## src/rtl/xor_dut_arbiter.sv

```systemverilog
// Round-robin arbiter that shares one untagged, delayed XOR datapath among
// N requesters. One transaction is in flight at a time. A watchdog turns a
// stalled transaction into an error response.
//
// Handshake rule for every valid/ready pair in this block:
// A transfer happens on a rising CLK edge where both valid (or en) and ready
// (or rdy) are high. The valid side keeps its payload stable until that edge.
// The ready side may assert or deassert at any time. req_rdy is the
// exception: it is a combinational function of req_valid and may only be high
// for the requester currently winning arbitration.
module xor_dut_arbiter #(
  parameter int N       = 4,
  parameter int TIMEOUT = 64,
  parameter int CNT_W   = 16
) (
  input  logic                 CLK,
  input  logic                 RST_N,
  input  logic [N-1:0]         req_valid,
  input  logic [N-1:0]         req_a,
  input  logic [N-1:0]         req_b,
  output logic [N-1:0]         req_rdy,
  output logic [N-1:0]         resp_valid,
  output logic                 resp_data,
  output logic                 resp_err,
  input  logic [N-1:0]         resp_rdy,
  output logic                 dut_a_data,
  output logic                 dut_a_en,
  input  logic                 dut_a_rdy,
  output logic                 dut_b_data,
  output logic                 dut_b_en,
  input  logic                 dut_b_rdy,
  input  logic                 dut_y_data,
  input  logic                 dut_y_en,
  output logic                 dut_y_rdy,
  output logic                 busy,
  output logic [$clog2(N)-1:0] grant_id,
  output logic [CNT_W-1:0]     txn_count,
  output logic                 err_sticky,
  output logic [1:0]           state_dbg
);

  localparam int IW = $clog2(N);
  localparam int TW = $clog2(TIMEOUT);

  typedef enum logic [1:0] {
    S_IDLE   = 2'd0,
    S_ISSUE  = 2'd1,
    S_WAIT_Y = 2'd2,
    S_RESP   = 2'd3
  } state_t;

  state_t          state;
  logic [IW-1:0]   rr_ptr;
  logic            op_a;
  logic            op_b;
  logic            a_sent;
  logic            b_sent;
  logic [TW-1:0]   timer;

  logic            win_found;
  logic [IW-1:0]   win_id;
  logic [IW-1:0]   scan_idx;
  logic            a_done;
  logic            b_done;
  logic            expire;

  // Round-robin search: first valid requester at or above rr_ptr, wrapping.
  always_comb begin
    win_found = 1'b0;
    win_id    = '0;
    scan_idx  = '0;
    for (int k = 0; k < N; k++) begin
      scan_idx = IW'((int'(rr_ptr) + k) % N);
      if (!win_found && req_valid[scan_idx]) begin
        win_found = 1'b1;
        win_id    = scan_idx;
      end
    end
  end

  // Output decode from the registered state; operand data is held in op_a/op_b.
  always_comb begin
    req_rdy    = (state == S_IDLE && win_found) ? (N'(1) << win_id) : '0;
    resp_valid = (state == S_RESP) ? (N'(1) << grant_id) : '0;
    dut_a_en   = (state == S_ISSUE) && !a_sent;
    dut_b_en   = (state == S_ISSUE) && !b_sent;
    dut_y_rdy  = (state == S_WAIT_Y);
    dut_a_data = op_a;
    dut_b_data = op_b;
    busy       = (state != S_IDLE);
    state_dbg  = state;
    a_done     = a_sent || (dut_a_en && dut_a_rdy);
    b_done     = b_sent || (dut_b_en && dut_b_rdy);
    expire     = (timer == TW'(TIMEOUT - 1));
  end

  // Transaction sequencer: grant, issue operands, await result, respond.
  // A y completion on the expiry edge takes priority over the abort.
  always_ff @(posedge CLK or negedge RST_N) begin
    if (!RST_N) begin
      state      <= S_IDLE;
      rr_ptr     <= '0;
      grant_id   <= '0;
      op_a       <= 1'b0;
      op_b       <= 1'b0;
      a_sent     <= 1'b0;
      b_sent     <= 1'b0;
      timer      <= '0;
      resp_data  <= 1'b0;
      resp_err   <= 1'b0;
      txn_count  <= '0;
      err_sticky <= 1'b0;
    end else begin
      case (state)
        S_IDLE: begin
          if (win_found) begin
            op_a     <= req_a[win_id];
            op_b     <= req_b[win_id];
            grant_id <= win_id;
            a_sent   <= 1'b0;
            b_sent   <= 1'b0;
            timer    <= '0;
            resp_err <= 1'b0;
            state    <= S_ISSUE;
          end
        end
        S_ISSUE: begin
          if (expire) begin
            resp_err   <= 1'b1;
            resp_data  <= 1'b0;
            err_sticky <= 1'b1;
            state      <= S_RESP;
          end else begin
            timer  <= timer + 1'b1;
            a_sent <= a_done;
            b_sent <= b_done;
            if (a_done && b_done) begin
              state <= S_WAIT_Y;
            end
          end
        end
        S_WAIT_Y: begin
          if (dut_y_en) begin
            resp_data <= dut_y_data;
            resp_err  <= 1'b0;
            state     <= S_RESP;
          end else if (expire) begin
            resp_err   <= 1'b1;
            resp_data  <= 1'b0;
            err_sticky <= 1'b1;
            state      <= S_RESP;
          end else begin
            timer <= timer + 1'b1;
          end
        end
        S_RESP: begin
          if (resp_rdy[grant_id]) begin
            rr_ptr <= (grant_id == IW'(N - 1)) ? '0 : grant_id + 1'b1;
            if (!resp_err) begin
              txn_count <= txn_count + 1'b1;
            end
            state <= S_IDLE;
          end
        end
        default: state <= S_IDLE;
      endcase
    end
  end

endmodule

```

## config.mk

```make
export PLATFORM = asap7
export DESIGN_NAME = xor_dut_arbiter
export DESIGN_NICKNAME = d
export VERILOG_FILES = /design/src/rtl/xor_dut_arbiter.sv
export SDC_FILE = /design/constraint.sdc
export NUM_CORES = 1
export LEC_CHECK = 0
export BUFFER_PORTS_ARGS = -buffer_cell BUFx3_ASAP7_75t_R
export CAP_MARGIN = 0
export CORE_UTILIZATION = 45
export CORNER = WC
export CTS_CLUSTER_DIAMETER = 10
export DETAILED_ROUTE_END_ITERATION = 16
export GPL_TIMING_DRIVEN = 0
export PLACE_DENSITY_LB_ADDON = 0.3
export SLEW_MARGIN = 5
export SYNTH_ARGS = -nofsm -noshare
export SYNTH_HDL_FRONTEND = slang
export SYNTH_SLANG_ARGS = --single-unit
export TNS_END_PERCENT = 30
```

## constraint.sdc

```tcl
# times in ps, capacitances in fF
create_clock -name CLK -period 600 [get_ports CLK]
set_clock_uncertainty 15 [all_clocks]
set_input_delay 30 -clock CLK [delete_from_list [all_inputs] [get_ports CLK]]
set_output_delay 30 -clock CLK [all_outputs]
set_load 1 [all_outputs]
```

======== Word-level counts from Yosys, hierarchy flattened ========
Cells that the tools add are included.
operators by class
  add/sub/neg operators ................... 6
  order comparisons ....................... 6
  equal/unequal tests ..................... 11
  shift operators ......................... 2
  multiplexer cells ....................... 50
  bitwise gates (word level) .............. 1
  reduce and logical (&&, ||, !) cells .... 29
operators by type and width
  operator                                                                      number
  2-bit two-way mux                                                             11
  1-bit two-way mux                                                             20
  2-bit by 3-bit less-than comparator with 1-bit output, second input constant  6
  6-bit two-way mux                                                             3
  6-bit one-hot mux with 3 select lines                                         1
  16-bit by 1-bit adder with 16-bit output, second input constant               1
  1-bit binary-select mux with 2-bit select                                     7
  1-bit logical AND                                                             9
  3-bit AND reduction                                                           3
  4-bit two-way mux                                                             2
  1-bit one-hot mux with 2 select lines                                         4
  2-bit one-hot mux with 4 select lines                                         1
  2-bit AND reduction                                                           4
  1-bit by 2-bit left shift with 4-bit output, first input constant             2
  6-bit by 1-bit adder with 6-bit output, second input constant                 1
  2-bit equality test, second input constant                                    3
  6-bit equality test, second input constant                                    1
  2-bit inequality test, second input constant                                  3
  3-bit by 2-bit inequality test with 1-bit output, second input constant       2
  2-bit nonzero test                                                            3
  1-bit zero test                                                               5
  2-bit by 1-bit adder with 2-bit output, second input constant                 2
  2-bit adder, second input constant                                            2
  4-bit AND reduction                                                           1
  other kinds (7)                                                               8
word-level totals
  flip-flop bits (word level) ............. 35
  input bits .............................. 22
  output and inout port bits .............. 37
  logic and storage cells ................. 117

======== Depth between registers and ports, before layout ========
Gate-level depths: netlist of the first run.
  word-level depth ........................ 14
  gate-level depth with buffers ........... 7
  mapped depth without buffers ............ 5

======== Least setup slack after synthesis of the first run ========
OpenSTA, ideal clock, no wires.
  path type ............................... reg-to-reg
  from .................................... register grant_id[0]
  to ...................................... register txn_count[7]
  library setup time ...................... 34.2 ps
  arrival time ............................ 410.9 ps
  data required time ...................... 550.8 ps
  setup slack ............................. 139.9 ps
  cell stages (with the launch flop) ...... 7
  buffers on the path ..................... 2
  period minus slack after synthesis ...... 460.1 ps
  cell sequence ........................... DFFASRHQNx1 > BUFx12f > OA211x2 > OR4x2 > BUFx4f > OR3x1 > XNOR2x2
between the ends
  cells in the longest elaborated chain, start to end .. 3
RTL lines
  element                                    line  RTL
  start, declared                            36    output logic [$clog2(N)-1:0] grant_id,
  start signal, assigned                     119   grant_id <= win_id;
  1-bit binary-select mux with 2-bit select  157   if (resp_rdy[grant_id]) begin
  1-bit two-way mux (implied by the code)    157
  3-bit AND reduction (no line)              --
  end signal, assigned                       160   txn_count <= txn_count + 1'b1;
  end, declared                              37    output logic [CNT_W-1:0] txn_count,
Every way passes these cells. The select of a mux whose other input is x is not followed.
A chain may end at the register's enable or synchronous reset.

======== Final worst setup path of the first run ========
  from .................................... register rr_ptr[1]
  to ...................................... output port req_rdy[3]
between the ends
  cells in the longest elaborated chain, start to end .. 14
  elaborated cells between the ends (all ways) .. 28
  those cells by class .................... add/sub: 3; shift: 1; mux: 17; reduce/logical: 7
RTL lines
  element                                                                          line  RTL
  start, declared                                                                  53    logic [IW-1:0] rr_ptr;
  start signal, assigned                                                           158   rr_ptr <= (grant_id == IW'(N - 1)) ? '0 : grant_id + 1'b1;
  branches (longest 13 deep; another with 2-bit by 1-bit adder with 2-bit output)  --
  4-bit two-way mux *                                                              83    req_rdy = (state == S_IDLE && win_found) ? (N'(1) << win_id) : '0;
  end, declared                                                                    21    output logic [N-1:0] req_rdy,
Every way passes the cells marked *. The select of a mux whose other input is x is not followed.

==> run metrics, run 1 <==
outcome complete, no violations; Post-Place Worst Slack 125 ps; capturing instance or port of the critical path req_rdy[3]; Antenna diodes 0; max-slew violation count 0; kind of critical path register to primary output; die width 10.6 um; worst IR drop on VDD 1900 uV; # H-tree levels 2; sequential share of the synthesized area 39.8%; detail-routed net length per standard cell 1.52 um; Iteration-0 DRC Markers 45; Routability Congestion 0.548; Power per Cell Area 7120 mW/mm^2; setup-violating endpoint count in the final report 0; post-synthesis cell count 240; dominant cell type by area after synthesis DFFASRHQNx1; number of buffers created by CTS 5; share of layout cells above drive strength 1 38.2%; number of distinct library cell variants in the gate-level netlist after synthesis 34; achievable clock frequency 1940 MHz; fin cells 410; relative contribution of sequential cells to total power 31.3%; path depth of the worst reg2reg path 6; CTS max path bufs 2; cell-by-cell trace of the critical path BUFx2 > INVx1 > AND3x1 > AOI221x1 > NAND2x1 > NOR2x1 > BUFx3; starting density of the core 46.6%; CP bufs+invs 3; number of clock sinks 35; Hold Vio Cnt, Final 0; cell area after synthesis 33.3 sq um; setup slack of the critical path after layout 83.6 ps; minimum setup slack among reg-to-reg paths 118 ps; top cells by area, synth DFFASRHQNx1 (40%), INVx1 (5.1%), OR3x1 (4.2%); most frequent standard cell in the layout excluding fill and tap cells BUFx3; maximum fanout along the worst path 9; wire length of the first global-routing pass 1050 um; Overall Global Routing Usage 7.12%; clock slew at the register clock pins of the worst setup and hold paths 49 ps; total of fill cells in the finished design 405; Slew HR 28.7%; clock root buffer master BUFx2; DR pass1 iterations 3; Layout Nets 370; commonest non-fill, non-tap cells in the layout BUFx3 (58), INVx1 (39), DFFASRHQNx1 (35), TIEHIx1 (35), BUFx2 (22); Tightest Pin Transition 228 ps; final sum of negative setup slack 0 ps; largest net degree at the start of global routing 36; P_int 0.000180 W; hpwl dp 483 um; crit-path leading delay family simple AND/OR/NAND/NOR gates; Post-CTS Hold Buffers 9; fraction of power consumed by combinational cells 60.3%; area of the core 71.4 sq um; Total Die Area 112 sq um; Net Sw Frac 40.7%; parity-gate share of the synthesized area counting xor and xnor cells 8.06%; register bit total from synthesis 35; worst skew pair latency 77 ps; part of the cycle the worst path needs 86.1%; routed via count divided by cell count 6.10; launching element type of the critical path register; critical path capture point type primary output; data arrival time of the critical path 471 ps; DRC viols 0; worst reg2reg endpoint txn_count[7]; signed area change from the synthesized netlist to the final layout 28.6%; number of I/O port buffers 58; count of max-cap constraint violations 0; post-detailed-routing wire length 623 um; Req. time, crit path 555 ps; post-cts sizing count 0; vertical die dimension 10.6 um; number of ports placed on the die boundary 59; worst hold path class input port to register; antenna-violating nets left 0; startpoint of the most critical register-to-register path grant_id[0]; adder and majority cell fraction of the synthesized area 0%; # Post-CTS Setup Buffers 0; final design utilization 60.0%; CP startpoint rr_ptr[1]; Compound-Gate Fraction of Synth Area 19.2%; setup repair after global routing missed its margin no; Pleak 449 nW; simple-gate portion of the synthesized area 23.5%; NetSw 0.000124 W; cell type of the slowest stage on the worst timing path DFFASRHQNx1; via count 2501; fraction of synthesized cell area taken by the top area cell type 39.8%; count of warnings emitted by yosys 1; largest stage delay on the critical path 95 ps; main combinational cell family by area after synthesis simple AND/OR/NAND/NOR gates; total number of placement rows 31; CTS tree done; Worst Hold Margin 9.19 ps; cell count after placement 394; cell count along the critical path 7; minimum clock period after layout 516 ps; mean area per synthesized cell 0.139 sq um; number of global-route vias before repair 2425; residual overflow from global routing 0; clock network fraction of design power 8.4%
-- power groups by stage --
stage,sequential [W],combinational (W),clock (W)
after floorplan,0.0000941,0.000140,0
after global placement,0.0000966,0.000181,0
after detailed placement,0.0000969,0.000183,0
after CTS,0.0000955,0.000185,0.0000263
after global routing,0.0000972,0.000193,0.0000281
final,0.0000953,0.000184,0.0000257
-- worst min-delay path by stage --
stage | startpoint | to | slack, ps | cells past startpoint
after floorplan | RST_N | a_sent | -13 | 0
after global placement | RST_N | txn_count[9] | 49 | 1
after detailed placement | RST_N | txn_count[10] | 48 | 1
after CTS | req_b[0] | dut_b_data | 7 | 3
after global routing | req_b[0] | dut_b_data | 4 | 3
final | req_b[0] | dut_b_data | 9 | 3
-- cell type report --
type / count / area (sq um) / area share [%]
buffer: 12 / 1.25 / 2.93
tap: 62 / 1.81 / 4.22
timing repair buffer: 67 / 5.73 / 13.4
sequential: 35 / 13.3 / 31.0
clock inverter: 1 / 0.0729 / 0.170
inverter: 40 / 1.85 / 4.32
clock buffer: 6 / 0.437 / 1.02
multi-input combinational: 152 / 16.9 / 39.4
tie: 35 / 1.53 / 3.57
-- per-layer routing --
metal | track usage, % | up-vias | routed length (um)
M7 | 0 | - | 0
M6 | 0 | 0 | 0
M5 | 2.83 | 0 | 29
M4 | 2.79 | 39 | 59
M3 | 13.8 | 133 | 307
M2 | 15.5 | 1345 | 227
M1 | - | 984 | -
-- worst min-delay path, delay by kind of cell --
family                 cells  cell delay, ps
buffers and inverters      1              21
AND/OR/NAND/NOR            2              75
-- synthesized netlist by cell type (all sizes together) --
master / number
INV: 40
NOR2: 8
OA211: 7
OA21: 6
DFFASRHQN: 35
AND4: 4
AND3: 12
AO221: 1
OR5: 3
AO21: 8
AOI221: 1
OR4: 15
OR3: 16
AOI21: 7
OA31: 4
TIEHI: 1
AO22: 4
OAI22: 2
XOR2: 2
AO32: 1
XNOR2: 14
NAND2: 12
OR2: 3
AND2: 11
BUF: 12
OAI21: 11
-- state kept, by name, summed over array words and instances (netlist names), 2 cells and up --
register,cells
txn_count,16
timer,6
grant_id,2
rr_ptr,2
state_dbg,2
-- through the flow --
stage / power (W) / instance area, sq um
2_1_floorplan: 0.000234 / 34.8
3_3_place_gp: 0.000278 / 41.7
3_5_place_dp: 0.000280 / 41.7
4_1_cts: 0.000307 / 42.8
5_1_grt: 0.000319 / 42.8
6_report: 0.000305 / 42.8
-- cells by family after synthesis --
family / count (synthesis)
AND/OR/NAND/NOR: 84
AO/OA/AOI/OAI: 52
buffers and inverters: 52
flip-flops: 35
XOR/XNOR: 16
other: 1
No activity file was read; power rests on OpenSTA's default activity.
==> inputs of run 2 (changes only) <==
--- a/config.mk
+++ b/config.mk
@@ -13,3 +13,2 @@
 export DETAILED_ROUTE_END_ITERATION = 16
-export GPL_TIMING_DRIVEN = 0
 export PLACE_DENSITY_LB_ADDON = 0.3
==> constraint.sdc (replaced) <==
# times in ps, capacitances in fF
create_clock -name CLK -period 600 [get_ports CLK]
set_clock_uncertainty 15 [all_clocks]
set_input_delay 0 -clock CLK [delete_from_list [all_inputs] [get_ports CLK]]
set_output_delay 0 -clock CLK [all_outputs]
set_load 1 [all_outputs]
==> run metrics, run 2 (same netlist as run 1, synthesis figures left out) <==
Routability Congestion 0.546; Hold Vio Cnt, Final 0; area of the core 71.4 sq um; routed wl M4 62 um; Tightest Pin Transition 233 ps; number of I/O port buffers 58; vertical die dimension 10.6 um; CTS max path bufs 2; achievable clock frequency 1850 MHz; number of global-route vias before repair 2467; via count 2609; # H-tree levels 2; Top reg by flops txn_count; launching element type of the critical path register; setup slack of the critical path after layout 60.9 ps; Worst Hold Margin 3.10 ps; kind of critical path register to register; residual overflow from global routing 0; Post-Place Worst Slack 67.4 ps; most frequent standard cell in the layout excluding fill and tap cells BUFx3; share of layout cells above drive strength 1 38.4%; flip-flop count of the largest register, all copies and words added 16; max-slew violation count 0; data arrival time of the critical path 576 ps; setup-violating endpoint count in the final report 0; signed area change from the synthesized netlist to the final layout 28.4%; M2 Routed Length 227 um; final sum of negative setup slack 0 ps; clock slew at the register clock pins of the worst setup and hold paths 53 ps; Layout Nets 370; number of ports placed on the die boundary 59; number of clock sinks 35; Largest regs txn_count (16), timer (6); part of the cycle the worst path needs 89.9%; total of fill cells in the finished design 409; post-layout instance area 42.7 sq um; M3 Wirelength 309 um; CTS tree done; total power of the final layout 0.000306 W; Post-CTS Hold Buffers 18; Req. time, crit path 637 ps; outcome complete, no violations; Total Die Area 112 sq um; post-cts sizing count 0; DR pass1 iterations 3; largest net degree at the start of global routing 36; Cell Area, Placed 40.6 sq um; number of buffers created by CTS 5; worst hold path class input port to register; count of max-cap constraint violations 0; Slew HR 27.2%; Power per Cell Area 7170 mW/mm^2; die width 10.6 um; detail-routed net length per standard cell 1.54 um; area used by multi-input combinational logic 16.9 sq um; # Post-CTS Setup Buffers 0; Antenna diodes 0; commonest non-fill, non-tap cells in the layout BUFx3 (58), INVx1 (39), DFFASRHQNx1 (35), TIEHIx1 (35), BUFx2 (26); max layer used M5; DRC viols 0; worst IR drop on VDD 1980 uV; hpwl dp 474 um; total number of placement rows 31; post-detailed-routing wire length 633 um; clock root buffer master BUFx2; maximum fanout along the worst path 20; Iteration-0 DRC Markers 71; area of all sequential standard cells 13.3 sq um; Overall Global Routing Usage 7.06%; minimum clock period after layout 539 ps; setup repair after global routing missed its margin no; worst skew pair latency 78 ps; starting density of the core 46.6%; critical path capture point type register; Pleak 444 nW; wire length of the first global-routing pass 1040 um; routed via count divided by cell count 6.35; antenna-violating nets left 0
-- run 2: cell type report --
cell class	instances	share of cell area, %
timing repair buffer	79	15.5
clock inverter	1	0.205
sequential	35	31.0
clock buffer	7	1.67
inverter	40	4.33
tap	62	4.23
multi-input combinational	152	39.5
tie	35	3.58
-- run 2: metrics by stage --
stage	util, %	cells
finish	59.9	411
global route	59.9	411
CTS	59.9	411
detailed placement	56.9	385
global placement	56.9	385
floorplan	-	274
-- run 2: worst paths after layout --
| path | from | to | slack (ps) | depth (start not counted) |
|---|---|---|---|---|
| setup / recovery | grant_id[0] | txn_count[15] | 61 | 4 |
| hold / removal | dut_b_rdy | b_sent | 3 | 6 |
| setup reg to reg | grant_id[0] | txn_count[15] | 61 | 4 |
| hold reg to reg | err_sticky | err_sticky | 64 | 1 |
| max in group asynchronous | RST_N | state_dbg[1] | 499 | 4 |
| min in group asynchronous | RST_N | txn_count[4] | 13 | 4 |
-- run 2: power breakdown --
part	switching [W]	leakage, nW	internal, W	total [W]
Clock	0.0000184	12.7	0.0000161	0.0000345
Sequential	0.0000278	89.3	0.0000772	0.000105
Combinational	0.0000777	342	0.0000889	0.000167
Total	0.000124	444	0.000182	0.000306
-- run 2: layer usage --
layer | track usage [%] | vias up
M2 | 14.8 | 1424
M3 | 14.2 | 162
M4 | 2.69 | 39
M1 | - | 984
M7 | 0 | -
M6 | 0 | 0
M5 | 2.79 | 0
-- run 2: critical path: stages, from the launching register on --
cell and delay (ps):
DFFASRHQNx1 158, OA211x2 100, OR4x2 120, OR5x2 96, XNOR2x1 20
==> inputs of run 3 (changes only) <==
CORE_MARGIN = 1   (was not set)
PLACE_DENSITY = 0.79   (was not set)
PLACE_DENSITY_LB_ADDON = not set   (was 0.3)
SKIP_CTS_REPAIR_TIMING = 1   (was not set)
==> run metrics, run 3 (same netlist as run 1, synthesis figures left out) <==
outcome complete, no violations; data arrival time of the critical path 553 ps; Top reg by flops txn_count; number of buffers created by CTS 5; signed area change from the synthesized netlist to the final layout 29.1%; detail-routed net length per standard cell 1.57 um; share of layout cells above drive strength 1 39.3%; Iteration-0 DRC Markers 26; via count 2606; hpwl dp 487 um; kind of critical path register to register; flip-flop count of the largest register, all copies and words added 16; antenna-violating nets left 0; vertical die dimension 10.6 um; Req. time, crit path 635 ps; post-layout instance area 43.0 sq um; wire length of the first global-routing pass 1040 um; worst skew pair latency 78 ps; Cell Area, Placed 40.7 sq um; Pleak 446 nW; total of fill cells in the finished design 416; cell count along the critical path 4; worst IR drop on VDD 1900 uV; count of max-cap constraint violations 0; Routability Congestion 0.537; # H-tree levels 2; CTS max path bufs 2; starting density of the core 46.6%; most frequent standard cell in the layout excluding fill and tap cells BUFx3; Post-Place Worst Slack 91.2 ps; Worst Hold Margin 3.48 ps; part of the cycle the worst path needs 86.2%; Hold Vio Cnt, Final 0; Overall Global Routing Usage 7.05%; Slew HR 51.3%; total number of placement rows 31; post-detailed-routing wire length 655 um; cell-by-cell trace of the critical path OA211x2 > OR4x2 > OR5x2 > XNOR2x1; clock slew at the register clock pins of the worst setup and hold paths 53 ps; clock root buffer master BUFx2; Largest regs txn_count (16), timer (6); Total Die Area 112 sq um; CP bufs+invs 0; Power per Cell Area 6980 mW/mm^2; DRC viols 0; crit-path leading delay family simple AND/OR/NAND/NOR gates; residual overflow from global routing 0; DR pass1 iterations 3; total power of the final layout 0.000300 W; launching element type of the critical path register; routed via count divided by cell count 6.26; minimum clock period after layout 517 ps; number of ports placed on the die boundary 59; maximum fanout along the worst path 20; worst hold path class input port to register; largest net degree at the start of global routing 36; number of global-route vias before repair 2359; area of the core 71.4 sq um; max-slew violation count 0; path depth of the worst reg2reg path 4; cell type of the slowest stage on the worst timing path DFFASRHQNx1; setup repair after global routing missed its margin no; number of cells traversed by the worst hold path 4; largest stage delay on the critical path 146 ps; number of I/O port buffers 58; number of clock sinks 35; setup slack of the critical path after layout 82.6 ps; commonest non-fill, non-tap cells in the layout BUFx3 (58), INVx1 (39), DFFASRHQNx1 (35), TIEHIx1 (35), BUFx2 (31); Antenna diodes 0; Tightest Pin Transition 156 ps; setup-violating endpoint count in the final report 0; final sum of negative setup slack 0 ps; critical path capture point type register; die width 10.6 um; Layout Nets 376; CTS tree done; achievable clock frequency 1930 MHz
run 3: layer usage:
metal / GRT usage [%] / share of wire (%) / routed length (um) / up-vias
M7: 0 / 0 / 0 / -
M6: 0 / 0 / 0 / 0
M5: 2.94 / 4.4 / 29 / 0
M4: 2.98 / 11 / 73 / 29
M3: 13.0 / 48 / 313 / 184
M2: 15.9 / 36 / 238 / 1394
M1: - / - / - / 999
run 3: path summary, 6_finish.rpt:
path,startpoint,end,slack [ps]
min in group asynchronous,RST_N,txn_count[8],13
setup / recovery,grant_id[0],txn_count[15],83
hold / removal,req_a[1],dut_a_data,3
max in group asynchronous,RST_N,timer[1],512
setup reg to reg,grant_id[0],txn_count[15],83
hold reg to reg,err_sticky,err_sticky,65
run 3: through the flow:
stage / std cells / util [%]
2_1_floorplan: 274 / -
3_3_place_gp: 386 / 57.0
3_5_place_dp: 386 / 57.0
4_1_cts: 393 / 57.7
5_1_grt: 416 / 60.2
6_report: 416 / 60.2
run 3: area by class of cell:
cell class | count | area [sq um] | share of cell area, %
multi-input cells | 152 | 16.9 | 39.3
flip-flops and latches | 35 | 13.3 | 30.9
repair buffers | 85 | 7.12 | 16.6
inverters | 40 | 1.85 | 4.31
well taps | 62 | 1.81 | 4.21
tie cells | 35 | 1.53 | 3.56
clock buffers | 5 | 0.365 | 0.848
clock inverters | 2 | 0.160 | 0.373
run 3: tightest hold or removal path, stage by stage:
cell    delay [ps]
BUFx3           21
AND4x1          21
OR4x1           55
BUFx2           30
run 3: report_power, final:
part | switching [W] | internal [W] | total (W)
Sequential | 0.0000275 | 0.0000771 | 0.000105
Combinational | 0.0000789 | 0.0000897 | 0.000169
Clock | 0.0000182 | 0.00000796 | 0.0000262
Total | 0.000125 | 0.000175 | 0.000300
